[src/rtl/stripe_scheduler_pkg.sv]
// ---------------------------------------------------------------------------
// stripe_scheduler_pkg: shared constants, state encoding and feed-length helper.
// Rev 1.0
// ---------------------------------------------------------------------------
`default_nettype none

package stripe_scheduler_pkg;

  localparam int N_PE     = 64;
  localparam int QW       = 2 * N_PE;
  localparam int SW       = 14;
  localparam int MAX_COLS = 512;
  localparam int WDOG     = 2048;

  localparam logic [SW-1:0] NEG_INF = 14'b11000000000000;

  typedef enum logic [2:0] {
    ST_IDLE  = 3'd0,
    ST_FETCH = 3'd1,
    ST_FEED  = 3'd2,
    ST_WAIT  = 3'd3,
    ST_NEXT  = 3'd4
  } state_e;

  function automatic logic [9:0] clamp_feed(input logic [9:0] remaining);
    return (remaining > 10'(MAX_COLS)) ? 10'(MAX_COLS) : remaining;
  endfunction

endpackage

`default_nettype wire

[src/rtl/stripe_scheduler_watchdog.sv]
// ---------------------------------------------------------------------------
// stripe_watchdog: loadable up-counter with clear, enable and terminal-count flag.
// Rev 1.0
// ---------------------------------------------------------------------------
`default_nettype none

module stripe_watchdog #(
  parameter int              WIDTH  = 12,
  parameter logic [WIDTH-1:0] TC_VAL = '1
) (
  input  logic             i_clk,
  input  logic             i_rst,
  input  logic             i_clr,
  input  logic             i_load,
  input  logic [WIDTH-1:0] i_load_val,
  input  logic             i_en,
  output logic             o_tc
);

  logic [WIDTH-1:0] count_q, count_d;

  assign o_tc = (count_q == TC_VAL);

  // Saturates at the terminal value so the flag stays up until cleared.
  always_comb begin
    count_d = count_q;
    if (i_clr)
      count_d = '0;
    else if (i_load)
      count_d = i_load_val;
    else if (i_en && !o_tc)
      count_d = count_q + WIDTH'(1);
  end

  always_ff @(posedge i_clk or posedge i_rst) begin
    if (i_rst)
      count_q <= '0;
    else
      count_q <= count_d;
  end

endmodule

`default_nettype wire

[src/rtl/stripe_scheduler.sv]
// ---------------------------------------------------------------------------
// stripe_scheduler: sequences one banded alignment job through the PE array, stripe by stripe.
// Rev 1.0
// ---------------------------------------------------------------------------
`default_nettype none

module stripe_scheduler
  import stripe_scheduler_pkg::*;
(
  input  logic          i_clk,
  input  logic          i_rst,
  input  logic          i_job_valid,
  output logic          o_job_ready,
  input  logic [9:0]    i_ref_len,
  input  logic [5:0]    i_num_stripes,
  output logic [5:0]    o_qry_addr,
  input  logic [QW-1:0] i_qry_data,
  output logic [9:0]    o_ref_addr,
  input  logic [1:0]    i_ref_data,
  output logic          o_pe_start,
  output logic [1:0]    o_pe_A,
  output logic [QW-1:0] o_pe_B,
  input  logic          i_stripe_end,
  input  logic [9:0]    i_start_position,
  input  logic [SW-1:0] i_max_score_stripe,
  output logic          o_done,
  output logic          o_error,
  output logic [SW-1:0] o_best_score,
  output logic [5:0]    o_best_stripe
);

  localparam int              WD_W  = $clog2(WDOG) + 1;
  localparam logic [WD_W-1:0] WD_TC = WD_W'(WDOG - 1);

  state_e        state_q, state_d;
  logic [9:0]    ref_len_q, base_q, feed_len_q, feed_cnt_q, ref_addr_q, start_pos_q;
  logic [5:0]    num_stripes_q, stripe_q, best_stripe_q;
  logic [SW-1:0] best_q;
  logic [QW-1:0] qry_q;
  logic          ready_q, done_q, error_q;

  logic          wd_tc, accept, feed_last, stripe_hit, timeout, job_end;
  logic [10:0]   next_sum;
  logic [9:0]    remaining, feed_len_d;

  assign accept     = i_job_valid && ready_q;
  assign remaining  = ref_len_q - base_q;
  assign feed_len_d = clamp_feed(remaining);
  assign feed_last  = (feed_cnt_q == feed_len_q - 10'd1);
  assign stripe_hit = (state_q == ST_WAIT) && i_stripe_end;
  assign timeout    = (state_q == ST_WAIT) && wd_tc && !i_stripe_end;
  assign next_sum   = {1'b0, base_q} + {1'b0, start_pos_q};
  assign job_end    = (stripe_q + 6'd1 == num_stripes_q) || (next_sum >= {1'b0, ref_len_q});

  stripe_watchdog #(
    .WIDTH  (WD_W),
    .TC_VAL (WD_TC)
  ) u_watchdog (
    .i_clk      (i_clk),
    .i_rst      (i_rst),
    .i_clr      (state_q != ST_WAIT),
    .i_load     (1'b0),
    .i_load_val ('0),
    .i_en       (state_q == ST_WAIT),
    .o_tc       (wd_tc)
  );

  always_ff @(posedge i_clk or posedge i_rst) begin
    if (i_rst)
      state_q <= ST_IDLE;
    else
      state_q <= state_d;
  end

  always_comb begin
    state_d = state_q;
    case (state_q)
      ST_IDLE:  if (accept) state_d = ST_FETCH;
      ST_FETCH: state_d = ST_FEED;
      ST_FEED:  if (feed_last) state_d = ST_WAIT;
      ST_WAIT: begin
        if (stripe_hit)   state_d = ST_NEXT;
        else if (timeout) state_d = ST_IDLE;
      end
      ST_NEXT:  state_d = job_end ? ST_IDLE : ST_FETCH;
      default:  state_d = ST_IDLE;
    endcase
  end

  // The query word is passed straight through on the first feed cycle and held afterwards.
  always_comb begin
    o_pe_start = 1'b0;
    o_pe_A     = 2'b00;
    o_pe_B     = qry_q;
    if (state_q == ST_FEED) begin
      o_pe_start = 1'b1;
      o_pe_A     = i_ref_data;
      if (feed_cnt_q == 10'd0)
        o_pe_B = i_qry_data;
    end
  end

  always_ff @(posedge i_clk or posedge i_rst) begin
    if (i_rst) begin
      ready_q       <= 1'b0;
      done_q        <= 1'b0;
      error_q       <= 1'b0;
      ref_len_q     <= '0;
      num_stripes_q <= '0;
      base_q        <= '0;
      stripe_q      <= '0;
      feed_len_q    <= '0;
      feed_cnt_q    <= '0;
      ref_addr_q    <= '0;
      start_pos_q   <= '0;
      qry_q         <= '0;
      best_q        <= NEG_INF;
      best_stripe_q <= '0;
    end else begin
      ready_q <= (state_d == ST_IDLE);
      done_q  <= 1'b0;
      case (state_q)
        ST_IDLE: if (accept) begin
          ref_len_q     <= i_ref_len;
          num_stripes_q <= i_num_stripes;
          error_q       <= 1'b0;
          base_q        <= '0;
          stripe_q      <= '0;
          ref_addr_q    <= '0;
          best_q        <= NEG_INF;
          best_stripe_q <= '0;
        end
        ST_FETCH: begin
          feed_len_q <= feed_len_d;
          feed_cnt_q <= '0;
          if (feed_len_d > 10'd1)
            ref_addr_q <= ref_addr_q + 10'd1;
        end
        // Address runs one base ahead of the data and stops at the stripe's last base.
        ST_FEED: begin
          if (feed_cnt_q == 10'd0)
            qry_q <= i_qry_data;
          feed_cnt_q <= feed_cnt_q + 10'd1;
          if (feed_cnt_q + 10'd2 < feed_len_q)
            ref_addr_q <= ref_addr_q + 10'd1;
        end
        // The offset is captured with the pulse so the array need not hold it.
        ST_WAIT: begin
          if (stripe_hit) begin
            start_pos_q <= i_start_position;
            if ($signed(i_max_score_stripe) > $signed(best_q)) begin
              best_q        <= i_max_score_stripe;
              best_stripe_q <= stripe_q;
            end
          end else if (timeout) begin
            error_q <= 1'b1;
            done_q  <= 1'b1;
          end
        end
        ST_NEXT: begin
          stripe_q   <= stripe_q + 6'd1;
          base_q     <= next_sum[9:0];
          ref_addr_q <= next_sum[9:0];
          if (job_end)
            done_q <= 1'b1;
        end
        default: ;
      endcase
    end
  end

  assign o_job_ready   = ready_q;
  assign o_done        = done_q;
  assign o_error       = error_q;
  assign o_best_score  = best_q;
  assign o_best_stripe = best_stripe_q;
  assign o_qry_addr    = stripe_q;
  assign o_ref_addr    = ref_addr_q;

endmodule

`default_nettype wire

[config.mk]
export PLATFORM = asap7
export DESIGN_NAME = stripe_scheduler
export DESIGN_NICKNAME = d
export VERILOG_FILES = /design/src/rtl/stripe_scheduler_pkg.sv /design/src/rtl/stripe_scheduler_watchdog.sv /design/src/rtl/stripe_scheduler.sv
export SDC_FILE = /design/constraint.sdc
export NUM_CORES = 1
export LEC_CHECK = 0
export ABC_AREA = 1
export BUFFER_PORTS_ARGS = -buffer_cell BUFx2_ASAP7_75t_R
export CORE_UTILIZATION = 55
export CORNER = TC
export DETAILED_ROUTE_END_ITERATION = 12
export PLACE_DENSITY = 0.88
export REMOVE_ABC_BUFFERS = 1
export SYNTH_ARGS = -nofsm -noshare
export SYNTH_HDL_FRONTEND = slang
export SYNTH_SLANG_ARGS = --single-unit
export TNS_END_PERCENT = 10
[constraint.sdc]
# times in ps, capacitances in fF
create_clock -name i_clk -period 1170 [get_ports i_clk]
set_input_delay 117 -clock i_clk [delete_from_list [all_inputs] [get_ports i_clk]]
set_output_delay 117 -clock i_clk [all_outputs]
set_load 1 [all_outputs]
Word-level counts from Yosys, hierarchy flattened

Index checks and enable logic that the tools add are counted.

Register bits after elaboration: 238
Bits of input ports: 174
Logic and storage cells: 102
Output and inout port bits: 170

Add/subtract/negate cells: 8
Equal/unequal tests: 15
Reductions and logical operators: 22
Order comparisons: 5
Muxes and demuxes: 36

Operator list:

| kind                                                   | number |
|---|---|
| two-way mux 128 bit                                    | 2 |
| two-way mux 14 bit                                     | 3 |
| two-way mux 10 bit                                     | 4 |
| case mux 10 bit (2 select lines)                       | 2 |
| case mux 10 bit (4 select lines)                       | 1 |
| case mux 14 bit (2 select lines)                       | 1 |
| two-way mux 12 bit                                     | 2 |
| case mux 6 bit (2 select lines)                        | 2 |
| adder 10 x 1 -> 10 bit (second input constant)         | 2 |
| two-way mux 6 bit                                      | 3 |
| case mux 3 bit (5 select lines)                        | 1 |
| > comparator 14 bit                                    | 1 |
| adder 12 x 1 -> 12 bit (second input constant)         | 1 |
| equality test 12 x 11 -> 1 bit (second input constant) | 1 |
| two-way mux 3 bit                                      | 4 |
| inequality test 2 bit (second input constant)          | 6 |
| AND reduction 4 bit                                    | 3 |
| adder 10 x 10 -> 11 bit                                | 1 |
| greater-or-equal comparator 11 x 10 -> 1 bit           | 1 |
| adder 10 x 2 -> 10 bit (second input constant)         | 1 |
| equality test 10 bit                                   | 1 |
| > comparator 10 x 1 -> 1 bit (second input constant)   | 1 |
| > comparator 10 bit (second input constant)            | 1 |
| zero test 10 bit                                       | 1 |
| 20 further kinds                                       | 40 |

Longest topological paths before layout

Gate-level depths: netlist of run 1.

Word-level depth: 7
Depth in mapped cells: 17
Mapped depth without buffers: 16

Cells and area by module

A second synthesis of run 1 with hierarchy kept.

Cell total of the unflattened synthesis: 1,377
Area, all modules: 196.932 µm²

Modules (own cells, without submodules):

| module           | sequential area each (µm²) | cells each | area each (µm²) | instances |
|---|---|---|---|---|
| stripe_scheduler | 85.672                     | 1,251      | 180.734         | 1 |
| stripe_watchdog  | 4.549                      | 126        | 16.198          | 1 |

Worst setup path before layout of run 1

OpenSTA, ideal clock, no wires.

Path kind: reg2reg
Start point: register base_q[0]
End point: register ref_addr_q[1] (netlist: o_ref_addr[1])
Required time: 1,143.2 ps
Path buffers: 1
Setup time: 26.8 ps
Arrival time: 491.0 ps
Clock period less this slack: 517.8 ps
Stages on the path, launching flop included: 18
Path slack: 652.2 ps
Cells stage by stage: DFFASRHQNx1 > INVx1 > NAND2x1 > FAx1 > INVx1 > FAx1 > INVx1 > FAx1 > FAx1 > OR3x1 > NOR2x1 > AND3x1 > AND3x1 > NAND2x1 > OAI21x1 > BUFx2 > OAI21x1 > OAI21x1

Cells in the longest elaborated chain, start to end: 6
Elaborated cells on any way between the ends: 8
Classes of those cells: add/sub: 2; order compare: 2; eq/ne: 1; mux: 2; reduce/logical: 1

Ends and longest elaborated chain:

| item                                   | line                       | RTL |
|---|---|---|
| from (decl)                            | stripe_scheduler.sv:36     | `logic [9:0] ref_len_q, base_q, feed_len_q, feed_cnt_q, ref_addr_q, start_pos_q;` |
| from (signal assigned)                 | stripe_scheduler.sv:162    | `base_q <= next_sum[9:0];` |
| subtractor 10 bit                      | stripe_scheduler.sv:47     | `assign remaining = ref_len_q - base_q;` |
| > comparator 10 bit                    | stripe_scheduler_pkg.sv:26 | `return (remaining > 10'(MAX_COLS)) ? 10'(MAX_COLS) : remaining;` |
| two-way mux 10 bit                     | stripe_scheduler_pkg.sv:26 |  |
| > comparator 10 x 1 -> 1 bit           | stripe_scheduler.sv:136    | `if (feed_len_d > 10'd1)` |
| inequality test 2 bit (no source line) | n/a                        |  |
| AND reduction 4 bit (no source line)   | n/a                        |  |
| to (signal assigned)                   | stripe_scheduler.sv:137    | `ref_addr_q <= ref_addr_q + 10'd1;` |
| to (signal assigned)                   | stripe_scheduler.sv:145    | `ref_addr_q <= ref_addr_q + 10'd1;` |
| to (signal assigned)                   | stripe_scheduler.sv:163    | `ref_addr_q <= next_sum[9:0];` |
| to (decl)                              | stripe_scheduler.sv:36     |  |

Parallel ways exist; a longest one is shown, timed or not.
A chain may end at the register's enable or synchronous reset.

Worst setup path in the final report of run 1

Start point: register state_q[2]
End point: output port o_pe_B[98]

Cells in the longest elaborated chain, start to end: 2

Ends and longest elaborated chain:

| item                         | line                   | RTL |
|---|---|---|
| from (decl)                  | stripe_scheduler.sv:35 | `state_e state_q, state_d;` |
| from (signal assigned)       | stripe_scheduler.sv:72 | `state_q <= state_d;` |
| equality test 3 x 2 -> 1 bit | stripe_scheduler.sv:95 | `if (state_q == ST_FEED) begin` |
| two-way mux 128 bit          | n/a                    |  |
| to (decl)                    | stripe_scheduler.sv:22 | `output logic [QW-1:0] o_pe_B,` |

Every way passes these cells.

==> flow_summary_export.csv, run 1 <==
group,metric,value,unit
critical_path,critPathKind,"reg -> out",
yosys,postSynthCellCount,1348,
timing,tightest_slew,241,ps
critical_path,critPathLaunchType,"flip-flop",
finish,mostFrequentLayoutCells,"BUFx2, DFFASRHQNx1, TIEHIx1",
yosys,synth-async-reset-ratio,100,%
place,dpl_cell_area,229,um2
detailed_routing,firstDrtPassIters,4,
finish,layout.area.seq,90.2,um2
yosys,synth_seq_area_share,46.7,%
critical_path,critPathCaptureType,"output port",
critical_path,reg2reg_from,"base_q[1]",
detailed_routing,drc,0,
grt,grt.overflow.total,0,
floorplanning,coreArea,348,um2
clock_tree,hold_buffers,0,
min_path,worst_hold_path_type,"in -> reg",
finish,fill_cells,1643,
finish,final_common_cell,"BUFx2",
timing,finalHoldViolCount,0,
timing,period_needed,828,ps
critical_path,slowest_stage,"AND5x1",
timing,rsz0062_at_grt,"no",
timing,slew_violations,0,
place,io_buffers,343,
critical_path,cp.buffers_inverters,5,
run,cap_viol_max_count,0,
min_path,hold_path_startpoint,"i_ref_len[1]",
clock_tree,clkTransAtPathRegs,17,ps
finish,layout.cells.non_filler,2059,
critical_path,cp_slowest_stage_delay,92,ps
detailed_routing,m2_length,1.39,mm
yosys,synth_area,193,um2
power,power,1.55,mW
clock_tree,insertion_delay,104,ps
clock_tree,cts.sinks,238,
place,dp_hpwl,3.44,mm
finish,drive_gt1_share,29.2,%
status,status,"finished, final reports clean",
timing,setup_viol,0,
clock_tree,htree_levels,1,
grt,grt_use_total,12.3,%
detailed_routing,via_per_inst,6.91,
floorplanning,io_pins,344,
power,vdd.ir_drop.worst,0.00217,V
detailed_routing,wl_m3,2.20,mm
grt,grt_max_degree,203,
floorplanning,die_h,20.8,um
critical_path,r2r_slack,565,ps
floorplanning,start_util,55.6,%
detailed_routing,wl_m4,561,um
critical_path,cp_data_required_time,1053,ps
timing,setup_tns,0,ps
timing,fin_crit_sh,70.7,%
clock_tree,root_buffer,"BUFx4",
grt,grt_pass1_wl,6.95,mm
finish,design_area,237,um2
finish,multiInputGateArea,92.1,um2
yosys,ys_seq_elements,238,
place,place_inst,2012,
critical_path,rr_worst_depth,14,
yosys,ys.flop_type,"DFFASRHQNx1",
critical_path,path_delay_family,"buffers and inverters",
place,gp_congestion,0.593,
floorplanning,die_area,431,um2
critical_path,crit_arrival,711,ps
critical_path,path_max_fanout,113,
timing,clock_skew,7.81,ps
detailed_routing,routed_wl,4.47,mm
detailed_routing,vias,14200,
clock_tree,clk_path_buf_depth,3,
power,power.density,6540,nW/um2
min_path,worstHoldPathCells,2,
critical_path,crit_path_cell_trace,"INVx1, OR3x1, INVx1, AND5x1, BUFx10, BUFx24, NOR2x1, AO21x1, BUFx2",
clock_tree,cts_buffers,28,
floorplanning,rows,69,
clock_tree,ctsResizeCount,0,
yosys,avgSynthCellArea,0.143,um2
floorplanning,fp.dieW,20.8,um
detailed_routing,antenna_left,0,
critical_path,path_common_cell,"INVx1",
clock_tree,cts_tree,"done",
timing,fmax,1.21,GHz
finish,syn2layout_area_growth,22.4,%
detailed_routing,drt-initial-drc-count,413,
critical_path,cp-startpoint,"state_q[2]",
grt,grt_pass1_vias,13700,
clock_tree,postCtsSetupRepairBufs,0,
detailed_routing,wl_per_cell,2.17,um
yosys,yosys_warnings,1,
timing,relSlewSlack,24.6,%
critical_path,path_depth,9,
yosys,yosys.cell_types.count,38,
finish,final_nets,2084,
finish,n_antenna_cell,0,
power,p_leak,161,nW
-- cell usage after synthesis (all sizes together) (3+ instances only) --
master,instances,share of area (%)
XNOR2,14,1.2
NAND3,14,1.2
DFFASRHQN,238,47
AND2,62,2.8
AO22,8,0.54
OA21,11,0.58
INV,146,3.3
OR2,4,0.18
NOR2,236,11
OAI21,97,5.9
FA,5,0.53
AND3,28,1.3
AO21,205,9.3
OR4,7,0.37
OR3,9,0.41
AO32,5,0.30
AOI21,38,2.3
AOI22,3,0.23
NAND2,80,3.7
MAJ,5,0.34
BUF,60,2.3
OAI22,11,0.83
XOR2,51,4.2
-- metrics by stage --
step / setup WS (ps) / utilization [%] / hold slack [ps]
global route: 333 / 68.0 / 26.7
finish: 342 / 68.0 / 32.2
detailed placement: 528 / 65.8 / 57.4
CTS: 418 / 67.9 / 29.8
floorplan: -136 / - / 54.7
global placement: 547 / 65.8 / 56.9
-- flip-flops by register name, indices dropped and copies added, names as in the netlist, 6 cells and up --
name,cells
feed_len_q,10
u_watchdog.count_q,12
o_qry_addr,6
o_best_score,14
start_pos_q,10
feed_cnt_q,10
qry_q,128
o_best_stripe,6
o_ref_addr,10
num_stripes_q,6
ref_len_q,10
base_q,10
-- metal layers --
metal,vias to the layer above,share of wire [%],global-route usage [%]
M7,-,0,0
M6,0,0,0
M5,2,7.2,4.78
M4,334,13,4.41
M3,1027,49,25.4
M2,7643,31,26.0
M1,5214,-,-
-- cell families after synthesis --
kind of cell	after synthesis	share of synthesized area, %
adders and majority gates	10	0.867
and+or+nand+nor	445	21.1
buffers and inverters	206	5.68
AOI/OAI and AO/OA	383	20.3
xor gates and xnor gates	65	5.40
DFF	238	46.7
other	1	0.0226
-- cell type report --
type                            count  area share, %
Timing Repair Buffer              350           11.1
Inverter                          146           2.75
Tie cell                          238           4.40
Tap cell                          138           1.70
Sequential cell                   238           38.1
Clock inverter                      1          0.148
Multi-Input combinational cell    903           38.9
Clock buffer                       45           2.87
-- worst paths after layout --
path	to
min in group asynchronous	qry_q[70]
hold reg to reg	o_best_stripe[0]
max in group asynchronous	o_best_score[12]
hold / removal	ref_len_q[1]
setup / recovery	o_pe_B[98]
setup reg to reg	o_ref_addr[6]
-- report_power, final --
part / switching [mW] / internal, mW / leakage [nW]
Combinational: 0.487 / 0.406 / 112
Clock: 0.0838 / 0.109 / 9.16
Sequential: 0.0896 / 0.372 / 39.0
Total: 0.660 / 0.887 / 161
No activity file was read; power rests on OpenSTA's default activity.
==> run 2, diff against run 1 <==
Settings changed: CORE_UTILIZATION 55 to 50, PLACE_DENSITY 0.88 to 0.84.
Clock period 1170 ps to 750 ps, I/O delays scaled along.
==> flow_summary_export.csv, run 2 (synthesis gave the netlist of run 1 again) <==
group,metric,value,unit
status,status,"finished, final reports clean",
timing,slew_violations,0,
timing,relSlewSlack,24.3,%
critical_path,path_max_fanout,73,
finish,regMostFlops,"qry_q",
critical_path,r2r_slack,157,ps
floorplanning,coreArea,381,um2
grt,grt_pass1_wl,7.66,mm
timing,holdWs,7.97,ps
floorplanning,io_pins,344,
clock_tree,root_buffer,"BUFx4",
critical_path,crit_arrival,609,ps
place,dp_slack,166,ps
floorplanning,fp.dieW,21.7,um
detailed_routing,antenna_left,0,
timing,fin_ws,66.3,ps
min_path,worst_hold_path_type,"in -> reg",
timing,fin_crit_sh,91.2,%
detailed_routing,drt-initial-drc-count,396,
clock_tree,hold_buffers,154,
clock_tree,insertion_delay,104,ps
finish,n_antenna_cell,0,
grt,grt_max_degree,112,
detailed_routing,routed_wl,4.92,mm
timing,tightest_slew,242,ps
timing,setup_viol,0,
clock_tree,clkTransAtPathRegs,15,ps
place,gp_congestion,0.601,
floorplanning,die_area,469,um2
critical_path,critPathKind,"reg -> out",
timing,period_needed,684,ps
clock_tree,cts_buffers,29,
floorplanning,rows,72,
finish,drive_gt1_share,34.7,%
power,p_leak,172,nW
clock_tree,postCtsSetupRepairBufs,0,
detailed_routing,wl_per_cell,2.21,um
detailed_routing,firstDrtPassIters,4,
clock_tree,cts.sinks,238,
power,vdd.ir_drop.worst,0.00310,V
place,dpl_cell_area,230,um2
finish,largest_reg_flops,128,
finish,final_nets,2244,
critical_path,critPathCaptureType,"output port",
finish,fill_cells,1749,
finish,design_area,249,um2
clock_tree,cts_tree,"done",
grt,grt_pass1_vias,14700,
grt,grt_use_total,12.5,%
timing,rsz0062_at_grt,"no",
clock_tree,clk_path_buf_depth,3,
detailed_routing,vias,15300,
timing,fmax,1.46,GHz
detailed_routing,drc,0,
power,power,2.46,mW
finish,mostFrequentLayoutCells,"BUFx2, DFFASRHQNx1, TIEHIx1",
clock_tree,htree_levels,1,
timing,finalHoldViolCount,0,
finish,final_common_cell,"BUFx2",
timing,clock_skew,7.72,ps
finish,syn2layout_area_growth,28.6,%
floorplanning,die_h,21.7,um
grt,grt.overflow.total,0,
detailed_routing,via_per_inst,6.88,
floorplanning,start_util,50.7,%
power,power.density,9910,nW/um2
run,cap_viol_max_count,0,
place,io_buffers,343,
critical_path,cp_data_required_time,675,ps
critical_path,critPathLaunchType,"flip-flop",
place,dp_hpwl,3.50,mm
clock_tree,ctsResizeCount,0,
## run 2: changes by cell type in the layout (fill, tap and decap cells not counted)
cell          delta
BUFx10           +1
BUFx2          +157
BUFx24           -1
BUFx6f           +4
BUFx8            +1
CKINVDCx6p67     -1
INVx3            +1
INVx6            +1
## run 2: path summary, 6_finish.rpt
check                      depth (start not counted)                   start          endpoint
max                                                8              state_q[2]        o_pe_B[25]
min                                                4  i_max_score_stripe[10]  o_best_score[10]
max reg2reg                                       16               base_q[0]     o_ref_addr[8]
min reg2reg                                        1        o_best_stripe[1]  o_best_stripe[1]
max in group asynchronous                          4                   i_rst          qry_q[4]
min in group asynchronous                          3                   i_rst         qry_q[75]
## run 2: critical path, stage by stage, from the launching register on
cell and delay, ps:
DFFASRHQNx1 72, INVx1 26, OR3x1 51, INVx1 57
AND5x1 110, BUFx10 61, NOR2x1 28, AO21x1 31
BUFx2 24
## run 2: final cells by class
| type | instances | area [um2] | share of cell area [%] |
|---|---|---|---|
| tie | 238 | 10.4 | 4.19 |
| inverter | 146 | 6.52 | 2.62 |
| timing repair buffer | 509 | 37.6 | 15.1 |
| sequential | 238 | 90.2 | 36.3 |
| multi-input combinational | 903 | 92.1 | 37.0 |
| clock buffer | 48 | 7.38 | 2.97 |
| tap | 144 | 4.20 | 1.69 |
| clock inverter | 2 | 0.190 | 0.0762 |
## run 2: metrics by stage
step	utilization [%]	TNS, ps	cells
after global routing	65.3	0	2228
after CTS	65.2	0	2225
after detailed placement	60.3	0	2021
final	65.3	0	2228
after global placement	60.3	0	2021
after floorplan	-	-124350	1525
## run 2: where the power goes
group          total (mW)  leakage, nW  switching, mW  internal (mW)
clock               0.322         10.1          0.136          0.185
sequential          0.720         39.0          0.140          0.580
combinational        1.42          123          0.781          0.641
total                2.46          172           1.06           1.41
## run 2: per-layer routing
metal	global-route usage, %	wire length [um]	vias up
M7	0	0	-
M6	0	0	0
M5	4.47	304	0
M4	3.86	601	337
M3	27.1	2530	1252
M2	25.4	1490	8205
M1	-	-	5538
